**src/rtl/dp_arbiter_pkg.sv**
```systemverilog
// Shared widths and FSM state encoding for the dp_arbiter datapath sequencer.
package dp_arb_pkg;
    localparam int DP_W   = 3;
    localparam int OPC_W  = 3;
    localparam int SEL2_W = 2;
    localparam int STAT_W = 8;

    typedef enum logic [1:0] {IDLE, EXEC, RESP} state_t;
endpackage

```
**src/rtl/dp_arbiter_if.sv**
```systemverilog
// Request, datapath and response channels between requesters, dp_arbiter and the datapath.
interface dp_arbiter_if #(
    parameter int NREQ = 4,
    parameter int DP_W = dp_arb_pkg::DP_W
);
    localparam int IDW = $clog2(NREQ);

    logic [NREQ-1:0]                     req_valid;
    logic [NREQ-1:0]                     req_ready;
    logic [NREQ*DP_W-1:0]                req_a, req_b, req_c, req_d, req_e;
    logic [NREQ*dp_arb_pkg::OPC_W-1:0]   req_opcode;
    logic [NREQ-1:0]                     req_sel_1;
    logic [NREQ*dp_arb_pkg::SEL2_W-1:0]  req_sel_2;

    logic [DP_W-1:0]                     dp_a, dp_b, dp_c, dp_d, dp_e;
    logic [dp_arb_pkg::OPC_W-1:0]        dp_opcode;
    logic                                dp_sel_1;
    logic [dp_arb_pkg::SEL2_W-1:0]       dp_sel_2;
    logic [DP_W-1:0]                     dp_out;
    logic                                dp_carry_out;

    logic                                resp_valid;
    logic                                resp_ready;
    logic [IDW-1:0]                      resp_id;
    logic [DP_W-1:0]                     resp_data;
    logic                                resp_carry;

    modport slave (
        input  req_valid, req_a, req_b, req_c, req_d, req_e, req_opcode, req_sel_1, req_sel_2,
        output req_ready,
        output dp_a, dp_b, dp_c, dp_d, dp_e, dp_opcode, dp_sel_1, dp_sel_2,
        input  dp_out, dp_carry_out,
        output resp_valid, resp_id, resp_data, resp_carry,
        input  resp_ready
    );

    modport master (
        output req_valid, req_a, req_b, req_c, req_d, req_e, req_opcode, req_sel_1, req_sel_2,
        input  req_ready,
        input  dp_a, dp_b, dp_c, dp_d, dp_e, dp_opcode, dp_sel_1, dp_sel_2,
        output dp_out, dp_carry_out,
        input  resp_valid, resp_id, resp_data, resp_carry,
        output resp_ready
    );
endinterface

```
**src/rtl/dp_arbiter_rr_pick.sv**
```systemverilog
// Combinational round-robin find-first: first set request at or above the pointer, wrapping.
module rr_pick #(
    parameter int NREQ = 4,
    parameter int IDW  = $clog2(NREQ)
) (
    input  logic [NREQ-1:0] i_req,
    input  logic [IDW-1:0]  i_ptr,
    output logic [NREQ-1:0] o_gnt,
    output logic [IDW-1:0]  o_idx,
    output logic            o_any
);
    always_comb begin
        o_gnt = '0;
        o_idx = '0;
        o_any = 1'b0;
        for (int i = 0; i < NREQ; i++) begin
            int j;
            j = int'(i_ptr) + i;
            if (j >= NREQ) j = j - NREQ;
            if (!o_any && i_req[j[IDW-1:0]]) begin
                o_any               = 1'b1;
                o_gnt[j[IDW-1:0]]   = 1'b1;
                o_idx               = j[IDW-1:0];
            end
        end
    end
endmodule

```
**src/rtl/dp_arbiter.sv**
```systemverilog
// Round-robin sequencer sharing one combinational datapath among NREQ requesters.
// Optional per-requester grant counters are built when DP_ARB_STATS_EN is defined.
module dp_arbiter
    import dp_arb_pkg::*;
#(
    parameter int NREQ = 4,
    parameter int DP_W = dp_arb_pkg::DP_W
) (
    input  logic                     clk,
    input  logic                     rst_n,
    dp_arbiter_if.slave              bus
`ifdef DP_ARB_STATS_EN
    , input  logic                   stats_clr
    , output logic [NREQ*STAT_W-1:0] grant_count
`endif
);
    localparam int IDW = $clog2(NREQ);

    state_t              r_state;
    logic [IDW-1:0]      r_rr_ptr, r_cur_id, r_resp_id;
    logic [DP_W-1:0]     r_dp_a, r_dp_b, r_dp_c, r_dp_d, r_dp_e, r_resp_data;
    logic [OPC_W-1:0]    r_dp_opcode;
    logic                r_dp_sel_1, r_resp_valid, r_resp_carry;
    logic [SEL2_W-1:0]   r_dp_sel_2;

    logic [NREQ-1:0]     w_gnt;
    logic [IDW-1:0]      w_idx;
    logic                w_any, w_accept;

    rr_pick #(.NREQ(NREQ), .IDW(IDW)) u_pick (
        .i_req (bus.req_valid),
        .i_ptr (r_rr_ptr),
        .o_gnt (w_gnt),
        .o_idx (w_idx),
        .o_any (w_any)
    );

    assign w_accept      = (r_state == IDLE) && w_any;
    // Grants only in IDLE, and never while reset is asserted.
    assign bus.req_ready = (r_state == IDLE && rst_n) ? w_gnt : '0;

    always_ff @(posedge clk or negedge rst_n) begin
        if (!rst_n) begin
            r_state      <= IDLE;
            r_rr_ptr     <= '0;
            r_cur_id     <= '0;
            r_dp_a       <= '0;
            r_dp_b       <= '0;
            r_dp_c       <= '0;
            r_dp_d       <= '0;
            r_dp_e       <= '0;
            r_dp_opcode  <= '0;
            r_dp_sel_1   <= 1'b0;
            r_dp_sel_2   <= '0;
            r_resp_valid <= 1'b0;
            r_resp_id    <= '0;
            r_resp_data  <= '0;
            r_resp_carry <= 1'b0;
        end else begin
            case (r_state)
                IDLE: if (w_accept) begin
                    r_dp_a      <= bus.req_a[w_idx*DP_W +: DP_W];
                    r_dp_b      <= bus.req_b[w_idx*DP_W +: DP_W];
                    r_dp_c      <= bus.req_c[w_idx*DP_W +: DP_W];
                    r_dp_d      <= bus.req_d[w_idx*DP_W +: DP_W];
                    r_dp_e      <= bus.req_e[w_idx*DP_W +: DP_W];
                    r_dp_opcode <= bus.req_opcode[w_idx*OPC_W +: OPC_W];
                    r_dp_sel_1  <= bus.req_sel_1[w_idx];
                    r_dp_sel_2  <= bus.req_sel_2[w_idx*SEL2_W +: SEL2_W];
                    r_cur_id    <= w_idx;
                    r_state     <= EXEC;
                end
                EXEC: begin
                    r_resp_data  <= bus.dp_out;
                    r_resp_carry <= bus.dp_carry_out;
                    r_resp_id    <= r_cur_id;
                    r_resp_valid <= 1'b1;
                    r_state      <= RESP;
                end
                RESP: if (bus.resp_ready) begin
                    r_resp_valid <= 1'b0;
                    r_rr_ptr     <= (r_cur_id == IDW'(NREQ-1)) ? '0 : r_cur_id + 1'b1;
                    r_state      <= IDLE;
                end
                default: r_state <= IDLE;
            endcase
        end
    end

    assign bus.dp_a       = r_dp_a;
    assign bus.dp_b       = r_dp_b;
    assign bus.dp_c       = r_dp_c;
    assign bus.dp_d       = r_dp_d;
    assign bus.dp_e       = r_dp_e;
    assign bus.dp_opcode  = r_dp_opcode;
    assign bus.dp_sel_1   = r_dp_sel_1;
    assign bus.dp_sel_2   = r_dp_sel_2;
    assign bus.resp_valid = r_resp_valid;
    assign bus.resp_id    = r_resp_id;
    assign bus.resp_data  = r_resp_data;
    assign bus.resp_carry = r_resp_carry;

`ifdef DP_ARB_STATS_EN
    logic [STAT_W-1:0] r_cnt [NREQ];

    // Clear wins over a same-cycle grant; counts saturate rather than wrap.
    always_ff @(posedge clk or negedge rst_n) begin
        if (!rst_n) begin
            for (int i = 0; i < NREQ; i++) r_cnt[i] <= '0;
        end else if (stats_clr) begin
            for (int i = 0; i < NREQ; i++) r_cnt[i] <= '0;
        end else if (w_accept && r_cnt[w_idx] != '1) begin
            r_cnt[w_idx] <= r_cnt[w_idx] + 1'b1;
        end
    end

    always_comb begin
        grant_count = '0;
        for (int i = 0; i < NREQ; i++) grant_count[i*STAT_W +: STAT_W] = r_cnt[i];
    end
`endif
endmodule

```
**src/flat_wrapper.sv**
```systemverilog
// flat-port wrapper written by rule: the top's interface ports become plain ports
module dp_arbiter_flat import dp_arb_pkg::*;
#(
    parameter int NREQ = 4,
    parameter int DP_W = dp_arb_pkg::DP_W
)
  (clk, rst_n, bus_req_valid, bus_req_a, bus_req_b, bus_req_c, bus_req_d, bus_req_e, bus_req_opcode, bus_req_sel_1, bus_req_sel_2, bus_req_ready, bus_dp_a, bus_dp_b, bus_dp_c, bus_dp_d, bus_dp_e, bus_dp_opcode, bus_dp_sel_1, bus_dp_sel_2, bus_dp_out, bus_dp_carry_out, bus_resp_valid, bus_resp_id, bus_resp_data, bus_resp_carry, bus_resp_ready);
  dp_arbiter_if #(.NREQ(NREQ), .DP_W(DP_W)) bus_i ();
  input  logic clk;
  input  logic rst_n;
  input wire logic [$bits(bus_i.req_valid)-1:0] bus_req_valid;
  input wire logic [$bits(bus_i.req_a)-1:0] bus_req_a;
  input wire logic [$bits(bus_i.req_b)-1:0] bus_req_b;
  input wire logic [$bits(bus_i.req_c)-1:0] bus_req_c;
  input wire logic [$bits(bus_i.req_d)-1:0] bus_req_d;
  input wire logic [$bits(bus_i.req_e)-1:0] bus_req_e;
  input wire logic [$bits(bus_i.req_opcode)-1:0] bus_req_opcode;
  input wire logic [$bits(bus_i.req_sel_1)-1:0] bus_req_sel_1;
  input wire logic [$bits(bus_i.req_sel_2)-1:0] bus_req_sel_2;
  output wire logic [$bits(bus_i.req_ready)-1:0] bus_req_ready;
  output wire logic [$bits(bus_i.dp_a)-1:0] bus_dp_a;
  output wire logic [$bits(bus_i.dp_b)-1:0] bus_dp_b;
  output wire logic [$bits(bus_i.dp_c)-1:0] bus_dp_c;
  output wire logic [$bits(bus_i.dp_d)-1:0] bus_dp_d;
  output wire logic [$bits(bus_i.dp_e)-1:0] bus_dp_e;
  output wire logic [$bits(bus_i.dp_opcode)-1:0] bus_dp_opcode;
  output wire logic [$bits(bus_i.dp_sel_1)-1:0] bus_dp_sel_1;
  output wire logic [$bits(bus_i.dp_sel_2)-1:0] bus_dp_sel_2;
  input wire logic [$bits(bus_i.dp_out)-1:0] bus_dp_out;
  input wire logic [$bits(bus_i.dp_carry_out)-1:0] bus_dp_carry_out;
  output wire logic [$bits(bus_i.resp_valid)-1:0] bus_resp_valid;
  output wire logic [$bits(bus_i.resp_id)-1:0] bus_resp_id;
  output wire logic [$bits(bus_i.resp_data)-1:0] bus_resp_data;
  output wire logic [$bits(bus_i.resp_carry)-1:0] bus_resp_carry;
  input wire logic [$bits(bus_i.resp_ready)-1:0] bus_resp_ready;
  assign bus_i.req_valid = bus_req_valid;
  assign bus_i.req_a = bus_req_a;
  assign bus_i.req_b = bus_req_b;
  assign bus_i.req_c = bus_req_c;
  assign bus_i.req_d = bus_req_d;
  assign bus_i.req_e = bus_req_e;
  assign bus_i.req_opcode = bus_req_opcode;
  assign bus_i.req_sel_1 = bus_req_sel_1;
  assign bus_i.req_sel_2 = bus_req_sel_2;
  assign bus_req_ready = bus_i.req_ready;
  assign bus_dp_a = bus_i.dp_a;
  assign bus_dp_b = bus_i.dp_b;
  assign bus_dp_c = bus_i.dp_c;
  assign bus_dp_d = bus_i.dp_d;
  assign bus_dp_e = bus_i.dp_e;
  assign bus_dp_opcode = bus_i.dp_opcode;
  assign bus_dp_sel_1 = bus_i.dp_sel_1;
  assign bus_dp_sel_2 = bus_i.dp_sel_2;
  assign bus_i.dp_out = bus_dp_out;
  assign bus_i.dp_carry_out = bus_dp_carry_out;
  assign bus_resp_valid = bus_i.resp_valid;
  assign bus_resp_id = bus_i.resp_id;
  assign bus_resp_data = bus_i.resp_data;
  assign bus_resp_carry = bus_i.resp_carry;
  assign bus_i.resp_ready = bus_resp_ready;
  dp_arbiter #(.NREQ(NREQ), .DP_W(DP_W)) u_core (.clk(clk), .rst_n(rst_n), .bus(bus_i));
endmodule
```
**config.mk**
```make
export PLATFORM = asap7
export DESIGN_NAME = dp_arbiter_flat
export DESIGN_NICKNAME = d
export VERILOG_FILES = /design/src/rtl/dp_arbiter_pkg.sv /design/src/rtl/dp_arbiter_if.sv /design/src/rtl/dp_arbiter_rr_pick.sv /design/src/rtl/dp_arbiter.sv /design/src/flat_wrapper.sv
export SDC_FILE = /design/constraint.sdc
export NUM_CORES = 1
export LEC_CHECK = 0
export BUFFER_PORTS_ARGS = -buffer_cell BUFx2_ASAP7_75t_R
export CORE_ASPECT_RATIO = 1.4
export CORE_MARGIN = 1.2
export CORE_UTILIZATION = 49
export CORNER = TC
export CTS_CLUSTER_SIZE = 24
export DETAILED_ROUTE_END_ITERATION = 7
export PLACE_DENSITY = 0.82
export SLEW_MARGIN = 0
export SYNTH_ARGS = -nofsm -noshare
export SYNTH_HDL_FRONTEND = slang
export SYNTH_SLANG_ARGS = --single-unit
```
**constraint.sdc**
```tcl
# times in ps, capacitances in fF
create_clock -name clk -period 335 [get_ports clk]
set_input_delay 50.25 -clock clk [delete_from_list [all_inputs] [get_ports clk]]
set_output_delay 50.25 -clock clk [all_outputs]
set_load 1 [all_outputs]
```
**asap7_excerpts/config.mk**
```make
# Some lines of asap7/config.mk
# A value set with ?= is a default, which the design's own settings replace.
export DONT_USE_CELLS          = *x1p*_ASAP7* *xp*_ASAP7*
export DONT_USE_CELLS          += SDF* ICG*
export IO_PLACER_H             ?= M4
export IO_PLACER_V             ?= M5
export MIN_ROUTING_LAYER       ?= M2
export MIN_CLK_ROUTING_LAYER   ?= M4
export MAX_ROUTING_LAYER       ?= M7
```
**asap7_excerpts/tech.lef**
```lef
# Some lines of asap7/lef/asap7_tech_1x_201209.lef
LAYER M2
  TYPE ROUTING ;
  DIRECTION HORIZONTAL ;
  WIDTH 0.018 ;
  PITCH 0.045 0.036 ;
END M2
LAYER M3
  TYPE ROUTING ;
  DIRECTION VERTICAL ;
  PITCH 0.036 ;
  WIDTH 0.018 ;
END M3
LAYER M4
  TYPE ROUTING ;
  DIRECTION HORIZONTAL ;
  PITCH 0.048 ;
  WIDTH 0.024 ;
END M4
LAYER M5
  TYPE ROUTING ;
  DIRECTION VERTICAL ;
  PITCH 0.048 ;
  WIDTH 0.024 ;
END M5
LAYER M6
  TYPE ROUTING ;
  DIRECTION HORIZONTAL ;
  PITCH 0.064 ;
  WIDTH 0.032 ;
END M6
LAYER M7
  TYPE ROUTING ;
  DIRECTION VERTICAL ;
  PITCH 0.064 ;
  WIDTH 0.032 ;
  TYPE ROUTING ;
  DIRECTION VERTICAL ;
END M7
# Some lines of asap7/lef/asap7sc7p5t_28_R_1x_220121a.lef
SITE asap7sc7p5t
  CLASS CORE ;
  SIZE 0.054 BY 0.270 ;
END asap7sc7p5t
```
**asap7_excerpts/setRC.tcl**
```tcl
# Some lines of asap7/setRC.tcl
# kohm/um and fF/um, for estimates until the routed wires are extracted.
set_layer_rc -layer M2 -resistance 4.62311E-02 -capacitance 1.84542E-01
set_layer_rc -layer M3 -resistance 3.63251E-02 -capacitance 1.53955E-01
set_layer_rc -layer M4 -resistance 2.03083E-02 -capacitance 1.89434E-01
set_layer_rc -layer M5 -resistance 1.93005E-02 -capacitance 1.71593E-01
set_layer_rc -layer M6 -resistance 1.18619E-02 -capacitance 1.76146E-01
set_layer_rc -layer M7 -resistance 1.25311E-02 -capacitance 1.47030E-01
set_wire_rc -signal -resistance 3.23151E-02 -capacitance 1.73323E-01
set_wire_rc -clock -resistance 5.13971E-02 -capacitance 1.44549E-01
```
**asap7_excerpts/cells.lib**
```liberty
/* An excerpt, not the whole library; the values are those that the flow read. Cells: for some kinds
   of gate, the type with the most total area after synthesis of the first run. Some cells of the
   worst setup path after layout of the first run are included. Delay tables are given for some arcs
   of that path, cut to the rows and columns near its slews and loads. Of an arc's conditions, only
   those that set its delay on the path are kept. The other tables are samples, cut to their first
   index points. All files have the units and conditions of the first. Everything else is left out.
   */
/* asap7/lib/NLDM/asap7sc7p5t_AO_RVT_TT_nldm_211120.lib.gz */
library (asap7sc7p5t_AO_RVT_TT_nldm_211120) {
  delay_model : table_lookup;
  capacitive_load_unit (1,ff);
  leakage_power_unit : "1pW";
  time_unit : "1ps";
  voltage_unit : "1V";
  nom_temperature : 25;
  nom_voltage : 0.7;
  operating_conditions (PVT_0P7V_25C) {
    process : 1;
    temperature : 25;
    voltage : 0.7;
  }
  lu_table_template (delay_template_7x7_x1) {
    variable_1 : input_net_transition;
    variable_2 : total_output_net_capacitance;
  }
  cell (AO21x1_ASAP7_75t_R) {
    area : 0.08748;
    pin (Y) {
      direction : output;
      function : "(A1 * A2) + (B)";
      timing () {
        related_pin : "B";
        timing_sense : positive_unate;
        timing_type : combinational;
        when : "(!A1 * A2)";
        cell_rise (delay_template_7x7_x1) {
          index_1 ("5, 10");
          index_2 ("0.72, 1.44");
          values ( \
            "13.7514, 16.8361", \
            "15.5146, 18.6053" \
          );
        }
      }
    }
    pin (A1) {
      direction : input;
      capacitance : 0.556025;
      rise_capacitance : 0.556025;
      fall_capacitance : 0.547479;
    }
    pin (A2) {
      direction : input;
      capacitance : 0.57002;
      rise_capacitance : 0.57002;
      fall_capacitance : 0.56961;
    }
    pin (B) {
      direction : input;
      capacitance : 0.570737;
      rise_capacitance : 0.56451;
      fall_capacitance : 0.570737;
    }
  }
  cell (AO221x1_ASAP7_75t_R) {
    area : 0.1458;
    leakage_power () {
      value : 116.07;
    }
    pin (Y) {
      direction : output;
      function : "(A1 * A2) + (B1 * B2) + (C)";
    }
    pin (A1) {
      direction : input;
      capacitance : 0.47191;
      rise_capacitance : 0.464921;
      fall_capacitance : 0.47191;
    }
    pin (A2) {
      direction : input;
      capacitance : 0.437606;
      rise_capacitance : 0.435392;
      fall_capacitance : 0.437606;
    }
    pin (B1) {
      direction : input;
      capacitance : 0.517836;
      rise_capacitance : 0.517645;
      fall_capacitance : 0.517836;
    }
    pin (B2) {
      direction : input;
      capacitance : 0.484954;
      rise_capacitance : 0.484954;
      fall_capacitance : 0.479405;
    }
    pin (C) {
      direction : input;
      capacitance : 0.481658;
      rise_capacitance : 0.475252;
      fall_capacitance : 0.481658;
    }
  }
}
/* asap7/lib/NLDM/asap7sc7p5t_INVBUF_RVT_TT_nldm_220122.lib.gz */
library (asap7sc7p5t_INVBUF_RVT_TT_nldm_211120) {
  lu_table_template (delay_template_7x7_x1) {
    variable_1 : input_net_transition;
    variable_2 : total_output_net_capacitance;
  }
  cell (INVx1_ASAP7_75t_R) {
    area : 0.04374;
    pin (Y) {
      direction : output;
      function : "!A";
      timing () {
        related_pin : "A";
        timing_sense : negative_unate;
        timing_type : combinational;
        cell_rise (delay_template_7x7_x1) {
          index_1 ("40, 80");
          index_2 ("0.72, 1.44");
          values ( \
            "15.6899, 20.6986", \
            "21.0838, 28.1233" \
          );
        }
      }
    }
    pin (A) {
      direction : input;
      capacitance : 0.619928;
      rise_capacitance : 0.619928;
      fall_capacitance : 0.619647;
    }
  }
}
/* asap7/lib/NLDM/asap7sc7p5t_OA_RVT_TT_nldm_211120.lib.gz */
library (asap7sc7p5t_OA_RVT_TT_nldm_211120) {
  lu_table_template (delay_template_7x7_x1) {
    variable_1 : input_net_transition;
    variable_2 : total_output_net_capacitance;
  }
  cell (OA211x2_ASAP7_75t_R) {
    area : 0.11664;
    leakage_power () {
      value : 158.446;
    }
    pin (Y) {
      direction : output;
      function : "(A1 * B * C) + (A2 * B * C)";
    }
    pin (A1) {
      direction : input;
      capacitance : 0.488092;
      rise_capacitance : 0.483123;
      fall_capacitance : 0.488092;
    }
    pin (A2) {
      direction : input;
      capacitance : 0.516908;
      rise_capacitance : 0.516651;
      fall_capacitance : 0.516908;
    }
    pin (B) {
      direction : input;
      capacitance : 0.393812;
      rise_capacitance : 0.393812;
      fall_capacitance : 0.387549;
    }
    pin (C) {
      direction : input;
      capacitance : 0.404454;
      rise_capacitance : 0.404454;
      fall_capacitance : 0.395856;
    }
  }
  cell (OA21x2_ASAP7_75t_R) {
    area : 0.10206;
    pin (Y) {
      direction : output;
      function : "(A1 * B) + (A2 * B)";
      timing () {
        related_pin : "A1";
        timing_sense : positive_unate;
        timing_type : combinational;
        cell_rise (delay_template_7x7_x1) {
          index_1 ("20, 40");
          index_2 ("1.44, 2.88");
          values ( \
            "25.8528, 29.4723", \
            "31.4207, 35.1185" \
          );
        }
      }
    }
    pin (A1) {
      direction : input;
      capacitance : 0.554684;
      rise_capacitance : 0.547145;
      fall_capacitance : 0.554684;
    }
    pin (A2) {
      direction : input;
      capacitance : 0.584891;
      rise_capacitance : 0.583924;
      fall_capacitance : 0.584891;
    }
    pin (B) {
      direction : input;
      capacitance : 0.572654;
      rise_capacitance : 0.572654;
      fall_capacitance : 0.565111;
    }
  }
}
/* asap7/lib/NLDM/asap7sc7p5t_SEQ_RVT_TT_nldm_220123.lib */
library (asap7sc7p5t_SEQ_RVT_TT_nldm_220123) {
  lu_table_template (delay_template_7x7) {
    variable_1 : input_net_transition;
    variable_2 : total_output_net_capacitance;
  }
  power_lut_template (passive_power_template_7x1) {
    variable_1 : input_transition_time;
  }
  cell (DFFASRHQNx1_ASAP7_75t_R) {
    area : 0.37908;
    leakage_power () {
      value : 288.555;
    }
    pin (QN) {
      direction : output;
      function : "IQN";
      timing () {
        related_pin : "CLK";
        timing_sense : non_unate;
        timing_type : rising_edge;
        cell_fall (delay_template_7x7) {
          index_1 ("10, 20, 40");
          index_2 ("2.88, 5.76, 11.52, 23.04");
          values ( \
            "68.9454, 82.3745, 103.994, 142.767", \
            "72.3062, 85.7377, 107.359, 146.133", \
            "77.9739, 91.4094, 113.046, 151.79" \
          );
        }
      }
    }
    pin (CLK) {
      direction : input;
      capacitance : 0.462899;
      rise_capacitance : 0.462899;
      fall_capacitance : 0.461096;
      internal_power () {
        when : "(!D * !RESETN * !SETN * !QN)";
        rise_power (passive_power_template_7x1) {
          index_1 ("5, 10, 20");
          values ( \
            "0.267014, 0.264108, 0.259228" \
          );
        }
      }
    }
    pin (D) {
      direction : input;
      capacitance : 0.561679;
      rise_capacitance : 0.561679;
      fall_capacitance : 0.558755;
    }
    pin (RESETN) {
      direction : input;
      capacitance : 0.73979;
      rise_capacitance : 0.73979;
      fall_capacitance : 0.737324;
    }
    pin (SETN) {
      direction : input;
      capacitance : 1.07945;
      rise_capacitance : 1.07724;
      fall_capacitance : 1.07945;
    }
    ff (IQN,IQNN) {
      clear : "!SETN";
      clocked_on : "CLK";
      next_state : "!D";
      preset : "!RESETN";
    }
  }
}
/* asap7/lib/NLDM/asap7sc7p5t_SIMPLE_RVT_TT_nldm_211120.lib.gz */
library (asap7sc7p5t_SIMPLE_RVT_TT_nldm_211120) {
  lu_table_template (delay_template_7x7_x1) {
    variable_1 : input_net_transition;
    variable_2 : total_output_net_capacitance;
  }
  cell (AND2x2_ASAP7_75t_R) {
    area : 0.08748;
    leakage_power () {
      value : 149.786;
    }
    pin (Y) {
      direction : output;
      function : "(A * B)";
    }
    pin (A) {
      direction : input;
      capacitance : 0.483326;
      rise_capacitance : 0.483326;
      fall_capacitance : 0.470103;
    }
    pin (B) {
      direction : input;
      capacitance : 0.526322;
      rise_capacitance : 0.526025;
      fall_capacitance : 0.526322;
    }
  }
  cell (AND3x1_ASAP7_75t_R) {
    area : 0.08748;
    pin (Y) {
      direction : output;
      function : "(A * B * C)";
      timing () {
        related_pin : "B";
        timing_sense : positive_unate;
        timing_type : combinational;
        cell_rise (delay_template_7x7_x1) {
          index_1 ("5, 10, 20, 40");
          index_2 ("0.72, 1.44");
          values ( \
            "22.9573, 26.7061", \
            "24.1001, 27.8392", \
            "26.3619, 30.0796", \
            "30.2558, 34.1009" \
          );
        }
      }
    }
    pin (A) {
      direction : input;
      capacitance : 0.589755;
      rise_capacitance : 0.589102;
      fall_capacitance : 0.589755;
    }
    pin (B) {
      direction : input;
      capacitance : 0.553015;
      rise_capacitance : 0.553015;
      fall_capacitance : 0.541101;
    }
    pin (C) {
      direction : input;
      capacitance : 0.55229;
      rise_capacitance : 0.55229;
      fall_capacitance : 0.539277;
    }
  }
}
```
**Cells and area after synthesis of the first run, for the excerpt's cell types**

Instances and area:

| cell type | number | total area (µm²) |
|---|---|---|
| DFFASRHQNx1 | 34 | 12.889 |
| AO221x1 | 39 | 5.686 |
| AND2x2 | 41 | 3.587 |
| OA211x2 | 22 | 2.566 |
| INVx1 | 39 | 1.706 |
| AO21x1 | 15 | 1.312 |
| AND3x1 | 10 | 0.875 |
| OA21x2 | 5 | 0.510 |
| other types (21) | 58 | 6.532 |
| all cells | 263 | 35.663 |

**Slew, load and delay along the final worst setup path of the first run**

With extracted wires. A load is pins plus wire; the timer also models wire resistance, so a delay can differ from the table's value at that load.

- Path kind: reg-to-output
- Launch clock arrival: 51.2 ps

Arc by arc:

| cell type | pins | edge in and out | wire delay to the input (ps) | slew at the input (ps) | load (fF) | cell delay (ps) | output arrival (ps) |
|---|---|---|---|---|---|---|---|
| DFFASRHQNx1 | CLK -> QN | rise -> fall | 0.0 | 31.7 | 6.18 | 90.1 | 141.3 |
| INVx1 | A -> Y | fall -> rise | 1.2 | 61.1 | 1.16 | 22.2 | 164.8 |
| OA21x2 | A1 -> Y | rise -> rise | 0.0 | 25.3 | 0.67 | 25.4 | 190.2 |
| AO21x1 | B -> Y | rise -> rise | 0.1 | 9.8 | 0.52 | 14.6 | 204.8 |
| AO22x1 | B2 -> Y | rise -> rise | 0.0 | 9.9 | 0.81 | 22.4 | 227.3 |
| AND3x1 | B -> Y | rise -> rise | 0.1 | 14.6 | 0.73 | 25.2 | 252.5 |
| BUFx2 | A -> Y | rise -> rise | 0.1 | 13.4 | 1.21 | 19.5 | 272.1 |

- Arrival time: 272.2 ps
- Data required time: 284.8 ps
- Path slack: 12.5 ps

==> metrics.cfg, run 1 <==
[final_layout]
fillers=434
mostFrequentLayoutCells=BUFx2 (131), AND2x2 (41), INVx1 (39), AO221x1 (39)
area_growth_pct=33.8
layout.cells.most_common=BUFx2
layoutNonFillerInstCount=485
fin_nets=508
layout-drive-gt1-share_pct=53.0
fin_area_um2=47.7
diodes=0

[drt]
drtPass1Iterations=4
wl_m2_um=273
ant_nets=0
drt_iter0_drc=105
wl_per_cell_um=1.93
vias=3298
drt_wl_total_um=937
dr_wl_m3_um=439
drcViolationCount=0
routed-wl-m4_um=115
via_per_inst=6.80

[critical_path]
critPathBufInv=2
cp_slowest_cell=DFFASRHQNx1
path_delay_family=flip-flops
crit-reg2reg-capture=u_core.bus.dp_sel_2[0]
path_class=flop to output port
cp_cell_sequence=INVx1 > OA21x2 > AO21x1 > AO22x1 > AND3x1 > BUFx2
crit_arrival_ps=272
cp-end-kind=output port
max_stage_delay_ps=90
rrSetupSlack_ps=21
cp-start-kind=flop
reg2reg_from=u_core.r_rr_ptr[0]
crit_required_ps=285
crit_fanout=7
r2r_cells=5

[yosys]
syn-cell-area_um2=35.7
synth_area_per_cell_um2=0.136
synthXorXnorAreaFrac_pct=0.450
synth_compound_area_share_pct=34.5
synth_comb_area_leader=compound AO/OA/AOI/OAI gates
yosys.area_share.simple_pct=17.7
synthAdderAreaFrac_pct=0
syn_inst=263
ys_seq_area_share_pct=36.1
ys_types=29
ys_ff_latch=34
ys_warn_count=1

[clock_network]
holdBufCountCts=0
max-clock-path-buffers=2
htreeDepth=2
ctsResizeCount=0
cts.sinks=34
clk_pin_slew_ps=32
clock_tree.root_cell=BUFx2
clkLatencyLatePin_ps=51
post-cts-setup-buffers=1
tritoncts=done
cts_buffers=5

[placement]
globalplace.congestion=0.584
place_area_um2=46.9
dpl.hpwl_um=733
dp.cells=477
port_buffers=126

[floorplan]
io_pins=127
core_um2=69.3
fp.dieH_um=12.5
die_w_um=9.61
start_util_pct=51.5
placementRows=36
die_area_um2=120

[sta]
worst_pin_slew_ps=128
fmax_mhz=3100
hold_viol_final=0
fin_tns_setup_ps=0
drv_slew=0
fin_crit_ps=322
setup_violations=0
fin_crit_sh_pct=96.3
fin_worst_skew_ps=4.18
grt_setup_unrepaired=no
whs_ps=18.5
relSlewSlack_pct=59.9

[power]
power_density_nw_per_um2=16500
ir_drop_uv=3660
power_leakage_nw=31.4

[global_routing]
grt_pass1_wl_um=1460
grt_pass1_vias=3182
grtUsageTotal_pct=9.55
grt_max_degree=41
overflow=0

[hold_path]
hold_path_end=u_core.r_state[1]
hp-start=bus_resp_ready
hold_path_class=primary input to flop
hold_path_depth=3

[status]
status=complete, no violations

[flow_run]
max-cap-violations=0

[worst max path at each step]
stage | end | from | slack, ps | cells after the start
after detailed placement | u_core.bus.dp_a[0] | bus_req_valid[2] | 28 | 6
after global routing | bus_req_ready[0] | u_core.r_rr_ptr[0] | 2 | 6
after global placement | u_core.bus.dp_a[0] | bus_req_valid[0] | 31 | 6
final | bus_req_ready[0] | u_core.r_rr_ptr[0] | 13 | 6
after floorplan | u_core.bus.dp_e[1] | bus_req_valid[0] | 71 | 7
after CTS | bus_req_ready[1] | u_core.r_state[1] | 12 | 5
[cells in the mapped netlist]
library cell  number  area [um^2]
AO221x2            2        0.321
AND4x1             3        0.306
BUFx2             15         1.09
OAI21x1            2        0.233
OA21x2             5        0.510
AO21x1            15         1.31
AO222x2            1        0.175
NAND2x1            5        0.437
OR4x2              1        0.117
AO31x2             1        0.233
OR2x2              2        0.175
AO221x1           39         5.69
NOR2x1             3        0.262
AND2x2            41         3.59
INVx1             39         1.71
OR3x1              2        0.175
BUFx3              3        0.262
NAND3x2            1        0.292
DFFASRHQNx1       34         12.9
AO22x1             3        0.394
OR4x1              1        0.102
OA211x2           22         2.57
BUFx6f             6        0.875
XNOR2x2            1        0.160
AND3x1            10        0.875
AOI21x1            2        0.233
AO211x2            1        0.233
AOI221x1           2        0.408
TIEHIx1            1       0.0437
[tightest hold or removal path, delay by kind of cell]
kind | cells | cell delay (ps)
simple gates | 2 | 23
buf+inv | 1 | 15
[area by class of cell]
cell class	count	area (um^2)	area share (%)
Tap cell	72	2.10	4.40
Timing Repair Buffer	134	10.1	21.2
Multi-Input combinational cell	165	18.8	39.4
Tie cell	34	1.49	3.12
Clock inverter	1	0.0729	0.153
Inverter	39	1.71	3.58
Sequential cell	34	12.9	27.0
Clock buffer	6	0.539	1.13
[routing by layer]
layer	global-route usage (%)	vias to the layer above	part of all wire [%]
M1	-	1222	-
M5	6.17	0	12
M3	18.6	320	47
M6	0	0	0
M2	19.3	1670	29
M4	3.00	86	12
M7	0	-	0
[registers in the layout, indices dropped and copies added (netlist names)]
signal and count:
u_core.bus.dp_b 3, u_core.bus.dp_sel_1 1, u_core.bus.dp_sel_2 2, u_core.bus.dp_a 3, u_core.bus.dp_d 3, u_core.r_state 2
u_core.bus.dp_opcode 3, u_core.r_cur_id 2, u_core.bus.resp_carry 1, u_core.bus.resp_valid 1, u_core.r_rr_ptr 2, u_core.bus.resp_data 3
u_core.bus.dp_e 3, u_core.bus.dp_c 3, u_core.bus.resp_id 2
[stage by stage]
stage               utilization, %  worst slack (ps)  power (mW)
global placement              67.8              30.8       0.716
global route                  68.9              1.87       0.823
floorplan                        -              71.3       0.627
CTS                           68.9              11.8       0.792
detailed placement            67.8              27.6       0.723
finish                        68.9              12.5       0.789
[report_power, final]
part	switching, mW	internal [mW]
Combinational	0.227	0.246
Sequential	0.0321	0.216
Clock	0.0405	0.0265
Total	0.300	0.489
[cells by family after synthesis]
group,Yosys count
AO/OA/AOI/OAI,95
XOR/XNOR,1
buffers and inverters,63
flip-flops,34
other,1
AND/OR/NAND/NOR,69
Power figures use the tool's default switching activity.
==> inputs of run 2 (changes only) <==
--- a/config.mk
+++ b/config.mk
@@ -8,11 +8,12 @@
 export BUFFER_PORTS_ARGS = -buffer_cell BUFx2_ASAP7_75t_R
 export CORE_ASPECT_RATIO = 1.4
 export CORE_MARGIN = 1.2
-export CORE_UTILIZATION = 49
+export CORE_UTILIZATION = 50
 export CORNER = TC
+export CTS_BUF_LIST = BUFx4_ASAP7_75t_R
 export CTS_CLUSTER_SIZE = 24
 export DETAILED_ROUTE_END_ITERATION = 7
-export PLACE_DENSITY = 0.82
+export PLACE_DENSITY = 0.84
 export SLEW_MARGIN = 0
 export SYNTH_ARGS = -nofsm -noshare
 export SYNTH_HDL_FRONTEND = slang
==> metrics.cfg, run 2 (synthesized netlist as in run 1, its figures left out) <==
[sta]
fin_crit_ps=310  ; was 322 ps
grt_setup_unrepaired=no  ; unchanged
fin_worst_skew_ps=2.64  ; was 4.18 ps
setup_ws_ps=25.0  ; was 12.5 ps
relSlewSlack_pct=60.6  ; was 59.9%
worst_pin_slew_ps=126  ; was 128 ps
fmax_mhz=3230  ; was 3100 MHz
whs_ps=16.9  ; was 18.5 ps
hold_viol_final=0  ; unchanged
setup_violations=0  ; unchanged
fin_crit_sh_pct=92.5  ; was 96.3%
fin_tns_setup_ps=0  ; unchanged
drv_slew=0  ; unchanged

[critical_path]
cp-end-kind=output port  ; unchanged
r2r_cells=7  ; was 5
cp-start-kind=flop  ; unchanged
crit-reg2reg-capture=u_core.bus.dp_a[0]  ; was u_core.bus.dp_sel_2[0]
reg2reg_from=u_core.r_rr_ptr[0]  ; unchanged
crit_fanout=5  ; was 7
rrSetupSlack_ps=32  ; was 21 ps
crit_arrival_ps=260  ; was 272 ps
crit_required_ps=285  ; about the same
critPathLaunch=u_core.r_rr_ptr[0]  ; unchanged
path_class=flop to output port  ; unchanged

[flow_run]
max-cap-violations=0  ; unchanged

[clock_network]
clk_pin_slew_ps=21  ; was 32 ps
clkLatencyLatePin_ps=55  ; was 51 ps
tritoncts=done  ; unchanged
htreeDepth=2  ; unchanged
clock_tree.root_cell=BUFx4  ; was BUFx2
ctsResizeCount=0  ; unchanged
max-clock-path-buffers=2  ; unchanged
cts.sinks=34  ; unchanged
cts_buffers=5  ; unchanged

[final_layout]
diodes=0  ; unchanged
mostFrequentLayoutCells=BUFx2 (126), AND2x2 (41), INVx1 (39), AO221x1 (39)  ; was BUFx2 (131), AND2x2 (41), INVx1 (39), AO221x1 (39)
area_growth_pct=34.6  ; was 33.8%
multi_input_area_um2=18.8  ; unchanged
fin_area_um2=48.0  ; was 47.7 um^2
layout.cells.most_common=BUFx2  ; unchanged
layoutNonFillerInstCount=490  ; was 485
layout-drive-gt1-share_pct=53.6  ; was 53.0%
fin_util_pct=69.8  ; was 68.9%
fillers=378  ; was 434
seq_area_um2=12.9  ; unchanged
fin_nets=513  ; was 508

[drt]
vias=3328  ; was 3,298
drt_iter0_drc=102  ; was 105
wl_per_cell_um=1.96  ; was 1.93 um
ant_nets=0  ; unchanged
drtPass1Iterations=4  ; unchanged
via_per_inst=6.79  ; was 6.80
drcViolationCount=0  ; unchanged
drt_wl_total_um=959  ; was 937 um

[status]
status=complete, no violations  ; unchanged

[power]
ir_drop_uv=4240  ; was 3660 uV
p_sw_share_pct=38.1  ; about the same
internal-power_mw=0.497  ; was 0.489 mW
p_seq_share_pct=30.8  ; was 31.5%
power.switching_mw=0.306  ; was 0.300 mW
comb_power_share_pct=60.4  ; was 60.0%
power_density_nw_per_um2=16700  ; was 16,500 nW/um^2
p_clk_share_pct=8.8  ; was 8.5%
power_leakage_nw=31.7  ; was 31.4 nW
finalPower_mw=0.803  ; was 0.789 mW

[floorplan]
die_area_um2=118  ; was 120 um^2
core_um2=68.8  ; was 69.3 um^2
io_pins=127  ; unchanged
placementRows=36  ; unchanged
start_util_pct=51.9  ; was 51.5%
die_w_um=9.54  ; was 9.61 um
fp.dieH_um=12.4  ; was 12.5 um

[hold_path]
hold_path_depth=3  ; unchanged
hold_path_class=primary input to flop  ; unchanged
hp-start=bus_resp_ready  ; unchanged
hold_path_end=u_core.r_state[1]  ; unchanged

[placement]
dpl.hpwl_um=731  ; was 733 um
place_ws_ps=28.5  ; was 27.6 ps
port_buffers=126  ; unchanged
dp.cells=479  ; was 477
globalplace.congestion=0.565  ; was 0.584
place_area_um2=47.0  ; was 46.9 um^2

[global_routing]
grt_pass1_vias=3196  ; was 3,182
grt_pass1_wl_um=1450  ; was 1460 um
grt_max_degree=41  ; unchanged
overflow=0  ; unchanged
grtUsageTotal_pct=9.64  ; was 9.55%

==> run 2: cell types whose count changed in the layout (fill, tap and decap cells not counted) <==
| cell | delta |
|---|---|
| BUFx2 | -5 |
| BUFx3 | +8 |
| BUFx4 | +5 |
| BUFx6f | -3 |
| BUFx8 | -1 |
| INVx2 | +1 |
==> run 2: worst max-delay path, stage by stage (launching register included) <==
cell and delay [ps]:
DFFASRHQNx1 75, INVx1 22, OA21x2 26, AO21x1 15
AO22x1 22, AND3x1 25, BUFx2 19
==> run 2: repair_timing <==
item	in CTS	in global routing
setup endpoints to repair	1	1
hold buffers	0	0
setup buffers	2	2
==> run 2: layout make-up <==
type,count,share of cell area [%]
inverter,39,3.55
tap,72,4.37
clock buffer,5,1.06
clock inverter,2,0.273
multi-input combinational,165,39.2
sequential,34,26.9
tie,34,3.10
timing repair buffer,139,21.6
==> run 2: worst max path at each step <==
stage,to,depth (start not counted)
finish,bus_req_ready[0],6
global route,bus_req_ready[0],6
CTS,bus_req_ready[0],6
detailed placement,u_core.bus.dp_a[0],6
global placement,u_core.bus.dp_a[0],6
floorplan,u_core.bus.dp_e[1],7
==> run 2: power groups by stage <==
| stage | combinational, mW | clock, mW | sequential [mW] |
|---|---|---|---|
| after CTS | 0.476 | 0.0718 | 0.250 |
| after floorplan | 0.381 | 0 | 0.246 |
| after global placement | 0.461 | 0 | 0.255 |
| after global routing | 0.509 | 0.0756 | 0.251 |
| after detailed placement | 0.466 | 0 | 0.256 |
| final | 0.485 | 0.0706 | 0.248 |
==> run 2: metal layers <==
metal	GRT usage [%]	wire length [um]
M2	19.2	272
M6	0	0
M5	6.93	117
M4	3.05	124
M3	18.5	445
M7	0	0
==> inputs of run 3 (changes only) <==
--- a/config.mk
+++ b/config.mk
@@ -5,10 +5,11 @@
 export SDC_FILE = /design/constraint.sdc
 export NUM_CORES = 1
 export LEC_CHECK = 0
+export ABC_AREA = 1
 export BUFFER_PORTS_ARGS = -buffer_cell BUFx2_ASAP7_75t_R
 export CORE_ASPECT_RATIO = 1.4
 export CORE_MARGIN = 1.2
-export CORE_UTILIZATION = 50
+export CORE_UTILIZATION = 54
 export CORNER = TC
 export CTS_BUF_LIST = BUFx4_ASAP7_75t_R
 export CTS_CLUSTER_SIZE = 24
==> metrics.cfg, run 3 <==
[yosys]
synth_comb_area_leader=simple AND/OR/NAND/NOR gates  ; was compound AO/OA/AOI/OAI gates
ys_ff_latch=34  ; unchanged
syn-cell-area_um2=49.0  ; was 35.7 um^2
yosysMostFrequentCell=NOR2x1  ; was AND2x2
yosys.area_share.simple_pct=33.8  ; was 17.7%
ys_warn_count=1  ; unchanged
synth-async-reset-ratio_pct=100  ; unchanged
synthXorXnorAreaFrac_pct=0.982  ; was 0.450%
ys_top_cells_by_area=DFFASRHQNx1 (26%), AOI21x1 (14%), NOR2x1 (13%)  ; was DFFASRHQNx1 (36%), AO221x1 (16%), AND2x2 (10%)
synth_top_area_cell=DFFASRHQNx1  ; unchanged
synthAdderAreaFrac_pct=0  ; unchanged
ys_seq_area_share_pct=26.3  ; was 36.1%
ys_types=37  ; was 29
synth_compound_area_share_pct=27.2  ; was 34.5%
syn_inst=409  ; was 263
synth.top_cell.area_share_pct=26.3  ; was 36.1%
synth_area_per_cell_um2=0.120  ; was 0.136 um^2
yosys_most_used_dff=DFFASRHQNx1  ; unchanged
synthTopCellsByCount=NOR2x1 (72), INVx1 (61), AOI21x1 (60), NAND2x1 (36), DFFASRHQNx1 (34)  ; was AND2x2 (41), AO221x1 (39), INVx1 (39), DFFASRHQNx1 (34), OA211x2 (22)

[final_layout]
mostFrequentLayoutCells=BUFx2 (122), NOR2x1 (67), AOI21x1 (60)  ; was BUFx2 (126), AND2x2 (41), INVx1 (39), AO221x1 (39)
layout-drive-gt1-share_pct=40.4  ; was 53.6%
fin_nets=706  ; was 513
layout.cells.most_common=BUFx2  ; unchanged
fillers=471  ; was 378
area_growth_pct=38.1  ; was 34.6%
diodes=0  ; unchanged
layoutNonFillerInstCount=693  ; was 490

[floorplan]
core_um2=88.5  ; was 68.8 um^2
die_area_um2=143  ; was 118 um^2
die_w_um=10.4  ; was 9.54 um
fp.dieH_um=13.7  ; was 12.4 um
io_pins=127  ; unchanged
placementRows=41  ; was 36
start_util_pct=55.4  ; was 51.9%

[clock_network]
tritoncts=done  ; unchanged
clk_pin_slew_ps=22  ; was 21 ps
holdBufCountCts=0  ; unchanged
max-clock-path-buffers=2  ; unchanged
clock_tree.root_cell=BUFx4  ; unchanged
clkLatencyLatePin_ps=56  ; was 55 ps
htreeDepth=2  ; unchanged
cts.sinks=34  ; unchanged
cts_buffers=5  ; unchanged

[sta]
fin_worst_skew_ps=3.04  ; was 2.64 ps
hold_viol_final=0  ; unchanged
setup_violations=27  ; was 0
drv_slew=0  ; unchanged
worst_pin_slew_ps=111  ; was 126 ps
fin_crit_ps=400  ; was 310 ps
relSlewSlack_pct=65.2  ; was 60.6%
setup_ws_ps=-65.1  ; was 25.0 ps
whs_ps=12.6  ; was 16.9 ps
fin_tns_setup_ps=-972  ; was 0 ps
fin_crit_sh_pct=119  ; was 92.5%
grt_setup_unrepaired=yes  ; was no
fmax_mhz=2500  ; was 3230 MHz

[status]
status=finished with violations  ; was complete, no violations
violations=setup timing

[global_routing]
grt_use_m2_pct=20.6  ; was 19.2%
grtUsagem4_pct=3.58  ; was 3.05%
use_m3_pct=24.2  ; was 18.5%
grt_max_degree=35  ; was 41
grt_pass1_vias=4338  ; was 3,196
grt_pass1_wl_um=2010  ; was 1450 um
top_usage_layer=M3  ; was M2
overflow=0  ; unchanged
grtUsageTotal_pct=11.0  ; was 9.64%

[critical_path]
crit_required_ps=285  ; about the same
cp_slowest_cell=DFFASRHQNx1  ; unchanged
rrSetupSlack_ps=-36  ; was 32 ps
cp-start-kind=flop  ; unchanged
cp_cell_sequence=BUFx6f > INVx8 > BUFx3 > NOR2x1 > OAI21x1 > NAND2x1 > BUFx6f > NOR2x1 > AND3x1 > AOI221x1 > AOI21x1 > BUFx3  ; was INVx1 > OA21x2 > AO21x1 > AO22x1 > AND3x1 > BUFx2
max_stage_delay_ps=68  ; was 75 ps
path_class=flop to output port  ; unchanged
cp-end-kind=output port  ; unchanged
crit_arrival_ps=350  ; was 260 ps
crit_fanout=8  ; was 5

[drt]
drcViolationCount=0  ; unchanged
dr_wl_m3_um=681  ; was 445 um
ant_nets=0  ; unchanged
vias=4307  ; was 3,328
routed-wl-m4_um=119  ; was 124 um
wl_m2_um=388  ; was 272 um
wl_per_cell_um=1.85  ; was 1.96 um
drt_wl_total_um=1280  ; was 959 um
drt_iter0_drc=44  ; was 102
drtPass1Iterations=3  ; was 4
via_per_inst=6.22  ; was 6.79

[placement]
dpl.hpwl_um=980  ; was 731 um
dp.cells=671  ; was 479
port_buffers=126  ; unchanged
place_ws_ps=-15.8  ; was 28.5 ps
globalplace.congestion=0.591  ; was 0.565

[flow_run]
max-cap-violations=0  ; unchanged

[hold_path]
hold_path_class=primary input to flop  ; unchanged

-- run 3: changes by cell type in the layout (fill, tap and decap cells not counted), sizes merged, moves of 5 or more --
cell / change
NOR2: +72
AOI21: +58
BUF: +44
AO221: -40
AND2: -35
NAND2: +34
INV: +28
OA211: -22
NAND3: +14
OAI21: +13
AO21: +9
AOI211: +7
OR3: +6
OR2: +5
-- run 3: worst paths after layout --
check,startpoint,endpoint,cells past startpoint
worst max-delay path,u_core.r_rr_ptr[0],bus_req_ready[2],12
worst min-delay path,bus_dp_carry_out,u_core.bus.resp_carry,2
worst max register to register,u_core.r_rr_ptr[0],u_core.bus.dp_c[0],15
worst min register to register,u_core.bus.dp_b[0],u_core.bus.dp_b[0],3
max in group asynchronous,rst_n,u_core.bus.dp_opcode[2],2
min in group asynchronous,rst_n,u_core.bus.resp_valid,2
-- run 3: per-layer routing --
metal	share of wire, %	vias to the layer above
M7	0	-
M2	30	2260
M6	0	0
M1	-	1678
M3	53	282
M5	7.0	0
M4	9.3	87
-- run 3: area by class of cell --
class	count	area [um^2]	area share, %
multi-input cells	286	31.7	46.8
tie cells	34	1.49	2.20
repair buffers	183	15.3	22.6
inverters	66	3.19	4.72
repair inverters	1	0.102	0.151
flip-flops and latches	34	12.9	19.0
clock buffers	5	0.510	0.754
clock inverters	2	0.117	0.172
well taps	82	2.39	3.53
-- run 3: stage by stage --
step / instance area (um^2) / utilization [%]
5_1_grt: 67.7 / 76.5
3_3_place_gp: 63.9 / 72.2
2_1_floorplan: 50.8 / -
6_report: 67.7 / 76.5
4_1_cts: 67.1 / 75.8
3_5_place_dp: 63.9 / 72.2
-- run 3: what timing repair did --
action                                  in CTS  in global routing
setup buffers                               10                  1
gates resized for setup                     33                 10
endpoints found under the setup margin      26                 27
endpoints found under the hold margin        0                  0
pin swaps                                   16                 15
gates cloned                                 5                  0
-- run 3: logic make-up (layout without fill, tap and decap cells) --
kind of cell	Yosys count	after routing
simple gates	166	167
other cells	1	34
xor+xnor	3	3
flops	34	34
buf+inv	89	257
compound gates	116	116
-- run 3: critical path: cells and delay by family (launching register included) --
| kind | cells | cell delay, ps |
|---|---|---|
| DFF | 1 | 68 |
| buffers and inverters | 5 | 103 |
| AOI/OAI and AO/OA | 3 | 48 |
| and+or+nand+nor | 4 | 71 |
Power of run 3 is not shown: default switching activity piles up to over one toggle a cycle in this logic, so the estimate is an artifact.
